**src/rtl/pc_pkg.sv**
```systemverilog
// Shared types for the program-counter generator.
// FSM states, next-PC select encoding and instruction size.
package pc_pkg;

  typedef enum logic {
    BOOT,
    RUN
  } state_t;

  typedef enum logic [2:0] {
    SEL_TRAP,
    SEL_REDIR,
    SEL_RET,
    SEL_HOLD,
    SEL_SEQ
  } sel_t;

  localparam int INSTR_BYTES = 4;

endpackage

```
**src/rtl/ras_stack.sv**
```systemverilog
// Circular return-address stack with saturating count.
// A push when full overwrites the oldest entry.
module ras_stack #(
  parameter int XLEN      = 32,
  parameter int RAS_DEPTH = 4
) (
  input  logic            clk,
  input  logic            reset_n,
  input  logic            clear,
  input  logic            push,
  input  logic            pop,
  input  logic            replace,
  input  logic [XLEN-1:0] data,
  output logic [XLEN-1:0] top,
  output logic            empty,
  output logic            full
);

  localparam int PW = $clog2(RAS_DEPTH);
  localparam int CW = PW + 1;
  localparam logic [CW-1:0] FULL_CNT = CW'(RAS_DEPTH);

  logic [XLEN-1:0] mem [RAS_DEPTH];
  logic [PW-1:0]   ptr;
  logic [PW-1:0]   ptr_inc;
  logic [PW-1:0]   ptr_dec;
  logic [CW-1:0]   count;

  assign ptr_inc = ptr + PW'(1);
  assign ptr_dec = ptr - PW'(1);
  assign top     = mem[ptr];
  assign empty   = (count == '0);
  assign full    = (count == FULL_CNT);

  always_ff @(posedge clk or negedge reset_n) begin
    if (!reset_n) begin
      ptr   <= '0;
      count <= '0;
      for (int i = 0; i < RAS_DEPTH; i++) begin
        mem[i] <= '0;
      end
    end else if (clear) begin
      count <= '0;
    end else if (push) begin
      ptr          <= ptr_inc;
      mem[ptr_inc] <= data;
      if (!full) begin
        count <= count + CW'(1);
      end
    end else if (pop && !empty) begin
      ptr   <= ptr_dec;
      count <= count - CW'(1);
    end else if (replace) begin
      mem[ptr] <= data;
    end
  end

endmodule

```
**src/rtl/pc_gen.sv**
```systemverilog
// Fetch program-counter generator: sequential, stall, redirect,
// trap and return-prediction next-PC selection.
module pc_gen
  import pc_pkg::*;
#(
  parameter int              XLEN         = 32,
  parameter logic [XLEN-1:0] RESET_VECTOR = 32'h0000_0000,
  parameter logic [XLEN-1:0] TRAP_VECTOR  = 32'h0000_0100,
  parameter int              RAS_DEPTH    = 4
) (
  input  logic            clk,
  input  logic            reset_n,
  input  logic            stall,
  input  logic            redirect_valid,
  input  logic [XLEN-1:0] redirect_target,
  input  logic            trap_valid,
  input  logic [XLEN-1:0] trap_target,
  input  logic            call,
  input  logic            ret,
  output logic [XLEN-1:0] pc,
  output logic [XLEN-1:0] pc_plus4,
  output logic            pc_valid,
  output logic            misaligned,
  output logic            ras_underflow,
  output logic            ras_empty,
  output logic            ras_full
);

  state_t          state;
  state_t          state_next;
  sel_t            sel;
  logic            run;
  logic            keep;
  logic            ras_clear;
  logic            ras_push;
  logic            ras_pop;
  logic            ras_replace;
  logic            mis_next;
  logic            unf_next;
  logic [XLEN-1:0] ras_top;
  logic [XLEN-1:0] pc_next;

  assign pc_plus4 = pc + XLEN'(INSTR_BYTES);

  always_ff @(posedge clk or negedge reset_n) begin
    if (!reset_n) begin
      state <= BOOT;
    end else begin
      state <= state_next;
    end
  end

  always_comb begin
    state_next = state;
    unique case (state)
      BOOT:    state_next = RUN;
      RUN:     state_next = RUN;
      default: state_next = BOOT;
    endcase
  end

  always_comb begin
    pc_valid = (state == RUN);
    run      = (state == RUN);
  end

  // Stall sits above ret so a stalled cycle never touches the RAS.
  always_comb begin
    sel = SEL_SEQ;
    if (trap_valid) begin
      sel = SEL_TRAP;
    end else if (redirect_valid) begin
      sel = SEL_REDIR;
    end else if (stall) begin
      sel = SEL_HOLD;
    end else if (ret) begin
      sel = SEL_RET;
    end
  end

  always_comb begin
    keep        = run && (sel == SEL_RET || sel == SEL_SEQ);
    ras_clear   = run && (sel == SEL_TRAP);
    ras_replace = keep && call && ret && !ras_empty;
    ras_pop     = keep && !call && ret && !ras_empty;
    ras_push    = keep && call && (!ret || ras_empty);
    unf_next    = keep && ret && ras_empty;
    mis_next    = run && (sel == SEL_REDIR) &&
                  (redirect_target[1:0] != 2'b00);
  end

  always_comb begin
    pc_next = pc_plus4;
    unique case (sel)
      SEL_TRAP:  pc_next = trap_target;
      SEL_REDIR: pc_next = (redirect_target[1:0] != 2'b00) ?
                           TRAP_VECTOR : redirect_target;
      SEL_RET:   pc_next = ras_empty ? pc_plus4 : ras_top;
      SEL_HOLD:  pc_next = pc;
      SEL_SEQ:   pc_next = pc_plus4;
      default:   pc_next = pc_plus4;
    endcase
  end

  always_ff @(posedge clk or negedge reset_n) begin
    if (!reset_n) begin
      pc            <= RESET_VECTOR;
      misaligned    <= 1'b0;
      ras_underflow <= 1'b0;
    end else begin
      if (run) begin
        pc <= pc_next;
      end
      misaligned    <= mis_next;
      ras_underflow <= unf_next;
    end
  end

  ras_stack #(
    .XLEN      (XLEN),
    .RAS_DEPTH (RAS_DEPTH)
  ) u_ras (
    .clk     (clk),
    .reset_n (reset_n),
    .clear   (ras_clear),
    .push    (ras_push),
    .pop     (ras_pop),
    .replace (ras_replace),
    .data    (pc_plus4),
    .top     (ras_top),
    .empty   (ras_empty),
    .full    (ras_full)
  );

endmodule

```
**config.mk**
```make
export PLATFORM = ihp-sg13g2
export DESIGN_NAME = pc_gen
export DESIGN_NICKNAME = d
export VERILOG_FILES = /design/src/rtl/pc_pkg.sv /design/src/rtl/ras_stack.sv /design/src/rtl/pc_gen.sv
export SDC_FILE = /design/constraint.sdc
export NUM_CORES = 1
export LEC_CHECK = 0
export ABC_AREA = 1
export BUFFER_PORTS_ARGS = -buffer_cell sg13g2_buf_2
export CAP_MARGIN = 20
export CORE_MARGIN = 25
export CORE_UTILIZATION = 45
export DETAILED_ROUTE_END_ITERATION = 7
export PLACE_DENSITY = 0.66
export RECOVER_POWER = 50
export SLEW_MARGIN = 20
export SYNTH_ARGS = -nofsm -noshare
export SYNTH_HDL_FRONTEND = slang
export SYNTH_HIERARCHICAL = 1
export SYNTH_SLANG_ARGS = --single-unit
```
**constraint.sdc**
```tcl
create_clock -name clk -period 2.6 [get_ports clk]
set_input_delay 0.39 -clock clk [delete_from_list [all_inputs] [get_ports clk]]
set_output_delay 0.39 -clock clk [all_outputs]
set_load 0.02 [all_outputs]
```
== Word-level counts from Yosys, hierarchy flattened ==
Index checks and enable logic that the tools add are counted.

* Div/mod/pow operators: 0
* Multiplexer cells: 25
* $lt $le $gt $ge: 4
* Multiply operators: 0
* Shift operators: 0
* Reduce and logical (&&, ||, !) cells: 31
* Bitwise gates (word level): 4
* Add/subtract/negate cells: 5
* Equal/unequal tests: 7

{| class="wikitable"
|+ Operator list
! operator !! number
|-
| 2-to-1 mux 128 bit || 3
|-
| bitwise mux 128 bit || 2
|-
| 2-to-1 mux 32 bit || 6
|-
| demux 32 bit (select 2 bit) || 2
|-
| case mux 32 bit (4 select lines) || 1
|-
| binary-select mux 32 bit (select 2 bit) || 1
|-
| adder 32 x 3 -> 32 bit (second input constant) || 1
|-
| 2-to-1 mux 3 bit || 8
|-
| logical AND 1 bit || 16
|-
| == test 3 x 2 -> 1 bit (second input constant) || 2
|-
| == test 3 bit (second input constant) || 2
|-
| >= comparator 3 bit (second input constant) || 2
|-
| zero test 3 bit || 2
|-
| less-than comparator 3 x 1 -> 1 bit (second input constant) || 2
|-
| NOT 2 -> 3 bit || 2
|-
| AND reduction 2 bit || 3
|-
| nonzero test 2 bit || 3
|-
| 2-to-1 mux 2 bit || 2
|-
| adder 3 x 1 -> 3 bit (second input constant) || 1
|-
| == test 3 x 1 -> 1 bit (second input constant) || 1
|-
| zero test 1 bit || 3
|-
| inequality test 3 bit (second input constant) || 1
|-
| AND reduction 3 bit || 1
|-
| nonzero test 3 bit || 1
|-
| other kinds (6) || 8
|}

* Latch bits: 0
* Input bits: 71
* Output and inout bits: 69
* Bits in registers: 168
* Bits in read-only memories: 0
* RAM bits: 0
* Memories: 0
* Word-level logic and storage cells: 86

== Longest topological paths before layout ==
Gate-level depths: netlist (run 1).

* Depth after elaboration: 14
* Depth in mapped cells: 15
* Depth with buffers taken out: 13

== Cells and area by module ==
Netlist (run 1), hierarchy kept.

{| class="wikitable"
|+ By module, submodules not included
! module !! area each (um2) !! seq. area each (um2) !! cells an instance !! instances
|-
| ras_stack || 12,362.7 || 6,515.5 || 744 || 1
|-
| pc_gen || 4,438.8 || 1,714.6 || 320 || 1
|}

== Least setup slack after synthesis (run 1) ==
OpenSTA, ideal clock, no wires.

* Path kind: flip-flop to output port
* Start: reg pc[3]
* End: out pc_plus4[31]
* Buffers on the path: 0
* Stages on the path, launching flop included: 12
* Arrival: 2.108 ns
* Setup slack: 0.102 ns
* Required time: 2.210 ns
* Cells stage by stage: dfrbpq_1 -> nand3_1 -> nor3_2 -> nand4_1 -> nor3_2 -> nand4_1 -> nor3_2 -> nand4_1 -> nor3_2 -> nand3_1 -> nand2b_1 -> and2_1

* Longest elaborated chain between the ends: 1

{| class="wikitable"
|+ RTL lines
! item !! RTL line !! source
|-
| start: declaration || pc_gen.sv:20 || <nowiki>output logic [XLEN-1:0] pc,</nowiki>
|-
| start signal: assignment || pc_gen.sv:112 || <nowiki>pc <= pc_next;</nowiki>
|-
| adder 32 x 3 -> 32 bit || pc_gen.sv:43 || <nowiki>assign pc_plus4 = pc + XLEN'(INSTR_BYTES);</nowiki>
|-
| end: declaration || pc_gen.sv:21 || <nowiki>output logic [XLEN-1:0] pc_plus4,</nowiki>
|}

No other way between the ends.

== Worst setup path in the final report (run 1) ==
* Start: reg pc[2]
* End: out pc_plus4[30]

Same word-level chain as after synthesis.

==> results list, run 1 <==
* Outcome: complete, but fails checks
- The final reports fail on max-fanout violations, negative setup slack.
- Number of global-route vias before repair: a little over 9000
* Final core area utilization: between 50% and 60%
* Yosys cell types: 29
* Remaining routing DRC violations: 0
- For this design the total switching power over the nets is 0.00228 W.
- In this run the deepest clock path goes through 3 buffers.
- Max-fanout violation count: 1
* Amount of wire on Metal3 after detailed routing: roughly 20 mm
- Worst skew pair latency: approximately 0.37 ns
- Detailed-placement wirelength estimate: 32.8 mm
- Largest net degree at the start of global routing: 17
- Worst Clk Skew: around 0.0055 ns
- Routed length on Metal2: ~21 mm
* Total placed cells including tap cells: between 1000 and 1500
- TritonCTS built the clock tree.
- Number of antenna violations at the first check in global routing: 0
- Maximum achievable frequency: roughly 0.35 GHz
- Among the stages of the critical path, the cell type that occurs most often is sg13g2_nor3_2.
- Required time of the critical path: 2.21 ns
- In this design, the stage delay of the slowest critical-path cell is ~0.2 ns.
* Hold Buf Count CTS: 0
* Number of cells produced by synthesis: roughly 1100
* RePlAce Congestion: about 0.53
- In this run the power density over the cells is about 450 mW/mm2.
- Combinational logic burns 19.2% of the power.
* RSZ-0062 raised after global routing: yes
- Wire length of the first global-routing pass: 65.4 mm
* Endpoints failing hold: 0
- Counting I/O delays and the setup requirement, the final critical path takes around 2.9 ns.
- Buffers inserted during clock tree synthesis total 49.
- Leaving out fill and tap cells, the most frequent cell in the layout is sg13g2_nand2_1.
- Final worst-path setup slack: -0.258 ns
- Global routing used ~9.6% of the available tracks across all layers.
* Final cell count without fillers: between 1000 and 1500
- The min-delay analysis places its worst path in the category in2reg.
- Most instantiated flip-flop cell in the synthesis netlist: sg13g2_dfrbpq_1
- After the last flow step, the layout net total stands at between 1000 and 1500.
* Worst vdd ir: about 14 mV
- Dividing the detail-routed via count by the number of cells gives 6.53.
- In this run the worst path has a maximum fanout of 5.
- The first detailed-routing pass took 5 iterations.
- After clock tree synthesis, the clock-pin slew on the worst setup and hold paths is 0.03 ns.
- Once detail routing completed, the nets flagged for antenna violations numbered 0.
* Element type at the critical path end: primary output
* CP cell instances: nand3_1 > nor3_2 > nand4_1 > nor3_2 > nand4_1 > nor3_2 > nand4_1 > buf_2 > nor3_2 > nand3_1 > nand2_1 > and2_1 > buf_2
- The synthesized design contains between 150 and 200 register bits.
- The die covers roughly 0.059 mm2.
* Int Power: 0.00673 W
- The worst setup path is of the reg2out kind.
- After the first detailed-routing iteration, the DRC count stood at about 540.
- Once placement finished, the instance area stood at ~0.018 mm2.
- Row generation in the floorplan step produced 50 rows.
- The area growth from synthesis to layout is 19.6%.
- Counting every net in the synthesized netlist gives ~1100.
- Input/output buffers: ~140
- Yosys warning total: 4
- Wire length on Metal4: between 1.5 and 2 mm
- Die height: 243 um
* Via count: between 9000 and 10000
* Portion of total power attributed to the clock network: a little under a third
- Diode count: 0
- X dimension of the die: between 200 and 250 um
- Power comes to approximately 0.009 W.
* Layout cell share with drive strength beyond 1: around 17%
- The number of pins with negative max-slew slack in the final report is 0.
* Flop pwr share: 50.9%
- Grt total ovfl: 0
* Count of clock tree sinks: 168
- Nature of the critical path startpoint: flip-flop
- In this run the static leakage power is about 1100 nW.
- Cell Area, Synth: between 0.015 and 0.02 mm2
* Average wire length per cell after detail routing: 30.9 um
- Number of setup violations in the final report: 9
- Detailed-route wire length: around 43 mm
- Standard cell core area: around 0.036 mm2
* Top library cells by usage in the layout, fill and taps aside: sg13g2_nand2_1 (313), sg13g2_buf_1 (226), sg13g2_dfrbpq_1 (166), sg13g2_nand4_1 (133), sg13g2_buf_2 (127)
- Across the run, the number of max-cap violations was 0.
- Switch share: roughly 25%
- In this run the mean area of a mapped cell was 15.8 um2.
- The worst path uses 110% of the clock period.
- Root buffer selected by CTS: sg13g2_buf_8
* Final setup TNS: -1.31 ns
- Fraction of the yosys area taken by sequential cells: between 40 and 50%
* Worst endpoint data arrival time: between 2 and 2.5 ns
* Number of tap instances: 0
- The initial utilization of the core area, before any placement, comes to ~46%.
- Number of placed I/O pins: 140
- Final std cell area, no fill: roughly 0.02 mm2
- The clock tree synthesis step divided the H-tree into 5 levels.
* Standard cell with the maximum stage delay on the critical path: sg13g2_nand4_1
* Worst rel slew slack: a little over four fifths
- For the pin with the worst max-slew slack, the measured transition is around 0.42 ns.
## per-layer routing
layer / track usage, % / up-vias / part of all wire, %
Metal1: - / 4516 / -
Metal3: 15.7 / 299 / 46
Metal4: 0.266 / 7 / 4.6
Metal2: 23.2 / 4227 / 49
Metal5: 0 / - / 0.20
## cells in the mapped netlist, types with 4 or more instances
master           count  share of area (%)
sg13g2_a21oi_1      13               0.70
sg13g2_a21o_1       25                1.9
sg13g2_nand3_1      21                1.1
sg13g2_nor2_1       22               0.95
sg13g2_nand2_2      38                2.5
sg13g2_buf_8        26                3.7
sg13g2_buf_2        18               0.97
sg13g2_nor3_2        4               0.39
sg13g2_buf_1        44                1.9
sg13g2_nand4_1     133                8.6
sg13g2_nor3_1        6               0.32
sg13g2_nand2b_1      4               0.22
sg13g2_dfrbpq_1    168                 49
sg13g2_xnor2_1      19                1.6
sg13g2_a221oi_1     29                2.5
sg13g2_and2_1        4               0.22
sg13g2_a22oi_1      92                5.9
sg13g2_nor2b_1       4               0.22
sg13g2_inv_1        50                1.6
sg13g2_nand2_1     313                 14
sg13g2_o21ai_1      10               0.54
sg13g2_buf_4         8               0.69
## repair_timing
action                                  in CTS  in global routing
setup buffers                               35                 14
gates resized for setup                      6                 11
pin swaps                                    6                 11
cloned                                       0                  0
endpoints found under the setup margin      16                 43
## state kept, by name, indices dropped and copies added (netlist names)
name	count
u_ras/mem	128
pc	32
u_ras/count	3
u_ras/ptr	2
misaligned	1
pc_valid	1
ras_underflow	1
## critical path, delay by kind of cell (launching register included)
| kind | cells | cell delay (ns) |
|---|---|---|
| AND/OR/NAND/NOR | 11 | 1.68 |
| buffers and inverters | 2 | 0.24 |
| flip-flops | 1 | 0.18 |
## power by group through the flow
stage	Clock, W	Sequential, W	Combinational (W)
final	0.00270	0.00458	0.00173
after global routing	0.00282	0.00463	0.00192
after CTS	0.00271	0.00458	0.00173
after detailed placement	0	0.00461	0.00170
after global placement	0	0.00460	0.00168
after floorplan	0	0.00459	0.00101
## cell families (layout without fill, tap and decap cells)
| logic type | Yosys count | count (layout) | synth area share, % |
|---|---|---|---|
| AND/OR/NAND/NOR | 557 | 557 | 28.6 |
| AO/OA/AOI/OAI | 169 | 169 | 11.6 |
| flip-flops | 168 | 168 | 49.0 |
| buffers and inverters | 148 | 469 | 8.96 |
| XOR/XNOR | 21 | 21 | 1.81 |
| other | 1 | 1 | 0.0432 |
## worst paths after layout
path / from / endpoint / slack [ns] / depth (start not counted)
max: pc[2] / pc_plus4[30] / -0.26 / 13
min: ret / ras_underflow / 0.19 / 3
max reg2reg: pc[2] / u_ras/mem[126] / 0.23 / 15
min reg2reg: u_ras/mem[84] / u_ras/mem[84] / 0.29 / 2
max in group asynchronous: reset_n / pc[9] / 1.45 / 4
min in group asynchronous: reset_n / u_ras/count[1] / 0.53 / 2
## stage by stage
step	hold WS [ns]	setup slack (ns)
after floorplan	0.265	0.102
after global placement	0.275	0.0113
after detailed placement	0.279	-0.0821
after CTS	0.171	-0.318
after global routing	0.160	-0.552
final	0.188	-0.258
## layout make-up
class / count / area (um2)
tie cells: 1 / 7.26
flip-flops and latches: 168 / 8230
multi-input cells: 747 / 7080
fillers: 2072 / 16300
inverters: 52 / 294
clock buffers: 49 / 1500
clock inverters: 8 / 43.5
repair buffers: 360 / 2930
(Power assumes the default switching activity.)
==> run 2, diff against run 1 <==
--- a/config.mk
+++ b/config.mk
@@ -6,9 +6,9 @@
 export NUM_CORES = 1
 export LEC_CHECK = 0
 export ABC_AREA = 1
+export ABC_CLOCK_PERIOD_IN_PS = 2600
 export BUFFER_PORTS_ARGS = -buffer_cell sg13g2_buf_2
 export CAP_MARGIN = 20
-export CORE_MARGIN = 25
 export CORE_UTILIZATION = 45
 export DETAILED_ROUTE_END_ITERATION = 7
 export PLACE_DENSITY = 0.66
==> run 2 against run 1 <==
The flow still finishes with violations (max-fanout violations, negative setup slack). Via count fell by 0.75%. Non-clock buffer count fell by 7. Worst hold slack improved by 0.0052 ns. Worst setup slack improved by 0.049 ns. Critical path depth rose by 2. Utilization barely moved. Fmax rose by 1.7%.
==> results list, run 2 (same netlist as run 1, synthesis figures left out) <==
- Hold/Removal Path Class: in2reg
- Clock-pin slew was measured on the worst setup and hold paths at around 0.03 ns.
* RSZ-0062 raised after global routing: yes
- At the pin with the least slew margin, the transition time is approximately 0.45 ns.
* Total routing resource utilization after global routing: a little over a tenth
* Clock buffer depth: 3
- Largest net degree at the start of global routing: 17
- Maximum achievable frequency: between 0.3 and 0.4 GHz
- IR analysis of the VDD net gives a maximum drop of ~11 mV.
- Setup violations remaining at the end of the flow were counted as 8.
- Ranked by flip-flop count, first place goes to u_ras/mem.
* Worst endpoint data arrival time: around 2.4 ns
* Leading cell type in the layout, fill and taps excluded: sg13g2_nand2_1
* Die footprint: between 0.05 and 0.06 mm2
* Via count: roughly 9000
- The critical path is of the reg2out type.
- Total power density per cell area: approximately 450 mW/mm2
- Hold repair after CTS inserted 0 buffers.
* Fin. max-slew vios: 0
- Once the floorplan was initialized, standard cells occupied a little under half of the core.
* Net count reported at finish: ~1400
- The top cell types in the final layout, fill and taps aside, are sg13g2_nand2_1 (312), sg13g2_buf_1 (223), sg13g2_dfrbpq_1 (165), sg13g2_nand4_1 (133), sg13g2_buf_2 (119).
* Final worst-path setup slack: -0.210 ns
* Number of tap instances: 0
- Subtracting the final worst setup slack from the clock period gives 2.81 ns.
- Max reg flops: between 100 and 150
- The clock drives roughly 170 sinks.
- Data on the critical path is required at its endpoint by 2.21 ns.
- STA classifies the critical path endpoint as a primary output.
- Adding up every negative setup slack in the final design gives -1.07 ns.
* DRT iter0 DRCs: ~500
- STA classifies the critical path startpoint as a flip-flop.
- Headroom to the max-slew limit came out at a little over 80%.
* Core Rows: 50
- After detailed routing, the average wire length per cell comes to around 30 um.
* Maximum fanout encountered on the critical timing path: 5
- Number of placed I/O pins: between 100 and 150
- Dividing the detail-routed via count by the number of cells gives around 6.5.
- Routability-driven placement finished with a final weighted congestion of ~0.53.
- Wire length of the first global-routing pass: ~63 mm
* Grt total ovfl: 0
- For this block, the routed nets add up to approximately 42 mm of wire.
- The tool flagged a number of max-cap violations equal to 0.
- Counting the fill cells in the layout gives 2060.
- H-tree level count: 5
- Clock buffers created by TritonCTS: between 40 and 50
- Number of antenna violations at the first check in global routing: 0
- The largest registers in the layout are u_ras/mem (128), pc (32), u_ras/count (3).
- Outcome: complete, but fails checks
- From bottom edge to top edge, the die measures between 200 and 250 um.
- Across the routed clock network, the largest skew measured is roughly 0.0067 ns.
- Worst skew pair latency: between 0.3 and 0.4 ns
- The repair_antennas step left the layout with diodes totalling 0.
* Post-route clock period utilization: 108%
* Detailed-placement wirelength estimate: ~32 mm
* Number of global-route vias before repair: about 9000
* Standard cell core area: approximately 0.036 mm2
* Root buffer selected by CTS: sg13g2_buf_8
* X dimension of the die: 228 um
- Standby leakage power: around 1100 nW
* Final std cell area, no fill: between 0.02 and 0.025 mm2
* Violations in the final reports: max-fanout violations, negative setup slack
* Area after detailed placement: 0.0182 mm2
- Once detail routing completed, the nets flagged for antenna violations numbered 0.
- Endpoints failing hold: 0
- The max-fanout violation count came to 1.
- TritonCTS built the clock tree.
* Synthesis-to-finish area growth: 19.8%
* First drt pass iteration count: 4
- Remaining routing DRC violations: 0
- Input/output buffers: around 140
* Layout cell share with drive strength beyond 1: between 10% and 20%
-- run 2: report_power, final --
group | switching [W] | total (W) | internal, W
Combinational | 0.00116 | 0.00173 | 0.000570
Sequential | 0.000256 | 0.00459 | 0.00434
Clock | 0.000860 | 0.00269 | 0.00183
Total | 0.00228 | 0.00902 | 0.00674
-- run 2: routing by layer --
metal   share of wire [%]  wire length, um  GRT usage [%]
Metal5              0.067               28              0
Metal4                3.0             1250         0.0587
Metal3                 47            19700           17.9
Metal2                 50            20700           24.7
-- run 2: cell type report --
class	instances	area [um2]	area share, %
Clock buffer	49	1500	7.47
Clock inverter	8	43.5	0.216
Inverter	52	296	1.47
Multi-Input combinational cell	747	7090	35.2
Sequential cell	168	8240	40.9
Tie cell	1	7.26	0.0361
Timing Repair Buffer	353	2960	14.7
-- run 2: worst max-delay path, stage by stage (launching register included) --
cell and delay [ns]:
sg13g2_dfrbpq_1 0.21, sg13g2_inv_1 0.09, sg13g2_nor3_2 0.16, sg13g2_nand4_1 0.19, sg13g2_nor3_2 0.17, sg13g2_nand4_1 0.13, sg13g2_buf_2 0.11, sg13g2_nor3_2 0.10
sg13g2_nand4_1 0.15, sg13g2_buf_2 0.13, sg13g2_nor3_2 0.10, sg13g2_buf_2 0.12, sg13g2_nand3_1 0.10, sg13g2_buf_1 0.10, sg13g2_and2_2 0.10, sg13g2_buf_8 0.08
-- run 2: path summary, 6_finish.rpt --
check,start,cells after the start,to,slack (ns)
worst min-delay path,ret,3,ras_underflow,0.19
worst max register to register,pc[5],17,u_ras/mem[62],0.20
min in group asynchronous,reset_n,2,u_ras/mem[31],0.59
max in group asynchronous,reset_n,4,u_ras/mem[27],1.40
worst min register to register,u_ras/mem[41],2,u_ras/mem[41],0.28
worst max-delay path,pc[5],15,pc_plus4[29],-0.21
-- run 2: timing repair --
action	CTS	global route
setup buffers	31	18
setup endpoints to repair	34	41
hold endpoints to repair	0	0
pin swaps	16	18
resized for setup	11	14
-- run 2: per-stage QoR --
step	total power (W)	instances	util (%)	worst slack, ns	hold WS (ns)
final	0.00902	1378	55.2	-0.210	0.193
after floorplan	0.00560	1064	-	0.102	0.265
after CTS	0.00901	1368	54.9	-0.383	0.170
after detailed placement	0.00629	1289	50.0	-0.150	0.280
after global routing	0.00936	1378	55.2	-0.473	0.169
after global placement	0.00626	1289	50.0	-0.0475	0.275
==> run 3, diff against run 2 <==
--- a/config.mk
+++ b/config.mk
@@ -5,8 +5,8 @@
 export SDC_FILE = /design/constraint.sdc
 export NUM_CORES = 1
 export LEC_CHECK = 0
-export ABC_AREA = 1
-export ABC_CLOCK_PERIOD_IN_PS = 2600
+export ABC_AREA = 0
+export ABC_CLOCK_PERIOD_IN_PS = 3000
 export BUFFER_PORTS_ARGS = -buffer_cell sg13g2_buf_2
 export CAP_MARGIN = 20
 export CORE_UTILIZATION = 45
==> constraint.sdc (replaced) <==
create_clock -name clk -period 3 [get_ports clk]
set_input_delay 0.45 -clock clk [delete_from_list [all_inputs] [get_ports clk]]
set_output_delay 0.45 -clock clk [all_outputs]
set_load 0.02 [all_outputs]
==> run 3 against run 2 <==
The run ends with max-fanout violations unresolved. Global-route usage down 1.3 points. Critical path depth decreased by 9. Count of clock-buffer cells in the layout unchanged. Die area is 0.13% lower. Combinational power down 23%. Power is 18% lower. Synthesized cell count down 26%. Flip-flop and latch count unchanged. First-iteration DRC count down 34%. Worst hold slack better by 0.11 ns. Largest power group unchanged.
==> results list, run 3 <==
* Syn Area/Cell: 21.4 um2
* Most instantiated flip-flop cell in the synthesis netlist: sg13g2_dfrbpq_1
- DRT iter0 DRCs: 327
- Yosys cell types: 39
- Dividing total power by cell area gives a power density of 386 mW/mm2.
* Wire length on Metal4: 886 um
- The biggest area contributor in the post-synthesis netlist is sg13g2_dfrbpq_1.
* X dimension of the die: 228 um
* Starting utilization of the core area: between 40% and 50%
* Leading cell type in the layout, fill and taps excluded: sg13g2_dfrbpq_1
- Global routing used under 10% of the available tracks.
* Global route hottest layer: Metal2
- Clock buffers created by TritonCTS: between 40 and 50
- Total placed cells including tap cells: 943
- Setup violations remaining at the end of the flow were counted as 0.
- After synthesis, the largest area contributor takes up between 40% and 50% of total cell area.
- Largest reg by FF count: u_ras/mem
- Registers are responsible for between 50% and 60% of the overall power.
- Final std cell area, no fill: roughly 0.019 mm2
- Global routing consumed, on the Metal4 layer, 0.227% of the routing resources.
- Fraction of the yosys area taken by sequential cells: 49.1%
- Combinational power share: about 18%
- Syn nets: around 850
- Of the total power, the share spent switching nets is about 20%.
- Cells with a size suffix above 1 make up approximately a fifth of the layout.
- H-tree level count: 5
- Path depth of the worst reg2reg path: 10
* Minimum clock period after layout: ~2.6 ns
* Element type at the critical path end: primary output
- The register with the most flip-flops in the layout has ~130 of them.
* Hold/Removal Path Class: in2reg
- Hold Buf Count CTS: 0
- Detailed-route wire length: about 36 mm
- After clock tree synthesis, the setup repair step added 0 buffers.
- Root buffer selected by CTS: sg13g2_buf_8
- Relative to the synthesized area, the layout overhead comes to 14.9%.
* Input/output buffers: ~140
- The internal power of the cells totals 0.00594 W.
- Headroom to the max-slew limit came out at between 70% and 80%.
- For this run, the number of Yosys warnings is 4.
- Row generation in the floorplan step produced 50 rows.
- Setup slack on the worst reg-to-reg path comes out at approximately 0.86 ns.
* Number of synthesized register bits: between 150 and 200
- The region available for standard cell placement spans ~0.036 mm2.
- The final reports fail on max-fanout violations.
- At the worst endpoint, the required time is ~2.6 ns.
- Average wire length per cell after detail routing: about 36 um
- Top library cells by usage in the layout, fill and taps aside: sg13g2_dfrbpq_1 (168), sg13g2_mux2_1 (125), sg13g2_buf_1 (123), sg13g2_buf_2 (113), sg13g2_nand2_1 (55)
- Entering global routing, the biggest net connects 17 pins.
* Leading post-synthesis cells by instance count: sg13g2_dfrbpq_1 (168), sg13g2_mux2_1 (125), sg13g2_nand2_1 (55)
* Area after detailed placement: around 0.018 mm2
- The routed design uses 16.6 mm of Metal3 wire.
* Post-route clock period utilization: between 80% and 90%
* CP endpoint: pc_plus4[17]
- For this block, wires on Metal2 add up to 18.2 mm.
- Number of global-route vias before repair: 7275
* Worst vdd ir: about 5.4 mV
- Grt total ovfl: 0
* Vias per Instance: 6.83
* Sum of internal, switching and leakage power: between 0.007 and 0.008 W
- The hold violation count in the final report came to 0.
* Via count: around 6800
- Number of cells produced by synthesis: between 700 and 800
- Most frequent cell after synthesis: sg13g2_dfrbpq_1
* Critical path class: reg2out
- Between clock sinks in the finished design, the worst skew comes to 0.0119 ns.
- For this run, the detailed router's first-pass iteration total came to 4.
- Number of tap instances: 0
* Number of antenna violations at the first check in global routing: 0
* Detailed-placement wirelength estimate: roughly 28 mm
* Number of placed I/O pins: 140
- STA puts the critical path data arrival time at ~2.2 ns.
* Outcome: complete, but fails checks
- Switching pwr: 0.00150 W
* Worst skew pair latency: 0.38 ns
- Setup repair after global routing left no endpoint under its margin.
- The number of pins with negative max-slew slack in the final report came to 0.
* Slew at the pin with the worst max-slew slack: between 0.5 and 0.6 ns
- The worst setup path is launched from a flip-flop.
- The longest clock path from root to sink contains 3 buffers.
- Cells taking the most area after synthesis: sg13g2_dfrbpq_1 (49%), sg13g2_mux2_1 (14%), sg13g2_mux4_1 (7.3%), sg13g2_nand2_1 (2.4%), sg13g2_buf_8 (1.8%)
- The first global-routing pass estimated around 54 mm of wire.
- Crit Reg-Reg Startpoint: u_ras/count[1]
* Metal2 global-route usage: around 22%
* Startpoint of the worst setup timing path: pc[3]
- Maximum fanout encountered on the critical timing path: 8
- In the final layout, the registers with the most flip-flops are u_ras/mem (128), pc (32), u_ras/count (3).
- The repair_antennas step left the layout with diodes totalling 0.
* Remaining routing DRC violations: 0
- Across the run, the number of max-cap violations was 0.
- Derived from the worst setup path, the maximum achievable clock frequency is between 0.3 and 0.4 GHz.
* Capture point of the worst reg-to-reg path: u_ras/mem[84]
- Die height: 228 um
- Standby leakage power: about 1200 nW
- Once detail routing completed, the nets flagged for antenna violations numbered 0.
- Cell Area, Synth: between 0.015 and 0.02 mm2
- After clock tree synthesis, the clock-pin slew on the worst setup and hold paths is 0.03 ns.
- After clock tree synthesis, the repair step resized 0 gates.
* RePlAce Congestion: around 0.51
- Global routing used between 15 and 20% of the available Metal3 tracks.
- Die footprint: about 0.052 mm2
- For this design, the sink count on the clock tree is between 150 and 200.
* Portion of total power attributed to the clock network: 31.5%
- After routing, the total negative slack on setup checks comes to 0 ns.
* Net count reported at finish: ~1100
* Max-fanout violation count: 1
* Final cell count without fillers: 1000
- CTS tree: built
-- run 3: stage by stage --
stage	utilization [%]	setup slack, ns	hold slack, ns
global placement	48.9	0.783	0.308
floorplan	-	1.21	0.299
finish	53.0	0.382	0.298
CTS	53.1	0.359	0.269
global route	53.0	0.167	0.275
detailed placement	48.9	0.686	0.310
-- run 3: power by group through the flow --
stage	Sequential, W	Clock (W)	Combinational [W]
detailed placement	0.00379	0	0.00135
global route	0.00379	0.00247	0.00142
finish	0.00376	0.00235	0.00133
CTS	0.00376	0.00236	0.00135
global placement	0.00378	0	0.00134
floorplan	0.00373	0	0.00104
-- run 3: layout make-up --
class	instances	area, um2
Fill cell	1953	17100
Inverter	13	70.8
Tie cell	1	7.26
Clock inverter	8	43.5
Sequential cell	168	8230
Timing Repair Buffer	238	1950
Clock buffer	49	1500
Multi-Input combinational cell	523	7470
-- run 3: logic make-up after synthesis --
family	share of synthesized area, %
xor+xnor	2.77
simple gates	13.1
flops	49.1
buf+inv	6.39
other cells	0.0433
mux	21.3
compound gates	7.35
-- run 3: per-layer routing --
metal,vias up,part of all wire [%]
Metal1,3454,-
Metal2,3261,51
Metal3,117,46
Metal4,0,2.5
Metal5,-,0
-- run 3: worst min path at each step --
stage,from,slack (ns),depth (start not counted),endpoint
finish,ret,0.30,2,ras_underflow
global route,ret,0.28,2,ras_underflow
CTS,reset_n,0.27,1,u_ras/mem[121]
detailed placement,u_ras/mem[124],0.31,1,u_ras/mem[124]
global placement,u_ras/mem[84],0.31,1,u_ras/mem[84]
floorplan,u_ras/mem[71],0.30,1,u_ras/mem[71]
-- run 3: worst max-delay path: stages (launching register included) --
cell	delay [ns]
sg13g2_dfrbpq_1	0.25
sg13g2_and4_1	0.33
sg13g2_nand4_1	0.34
sg13g2_buf_1	0.20
sg13g2_nor3_1	0.18
sg13g2_xnor2_1	0.30
sg13g2_buf_2	0.18
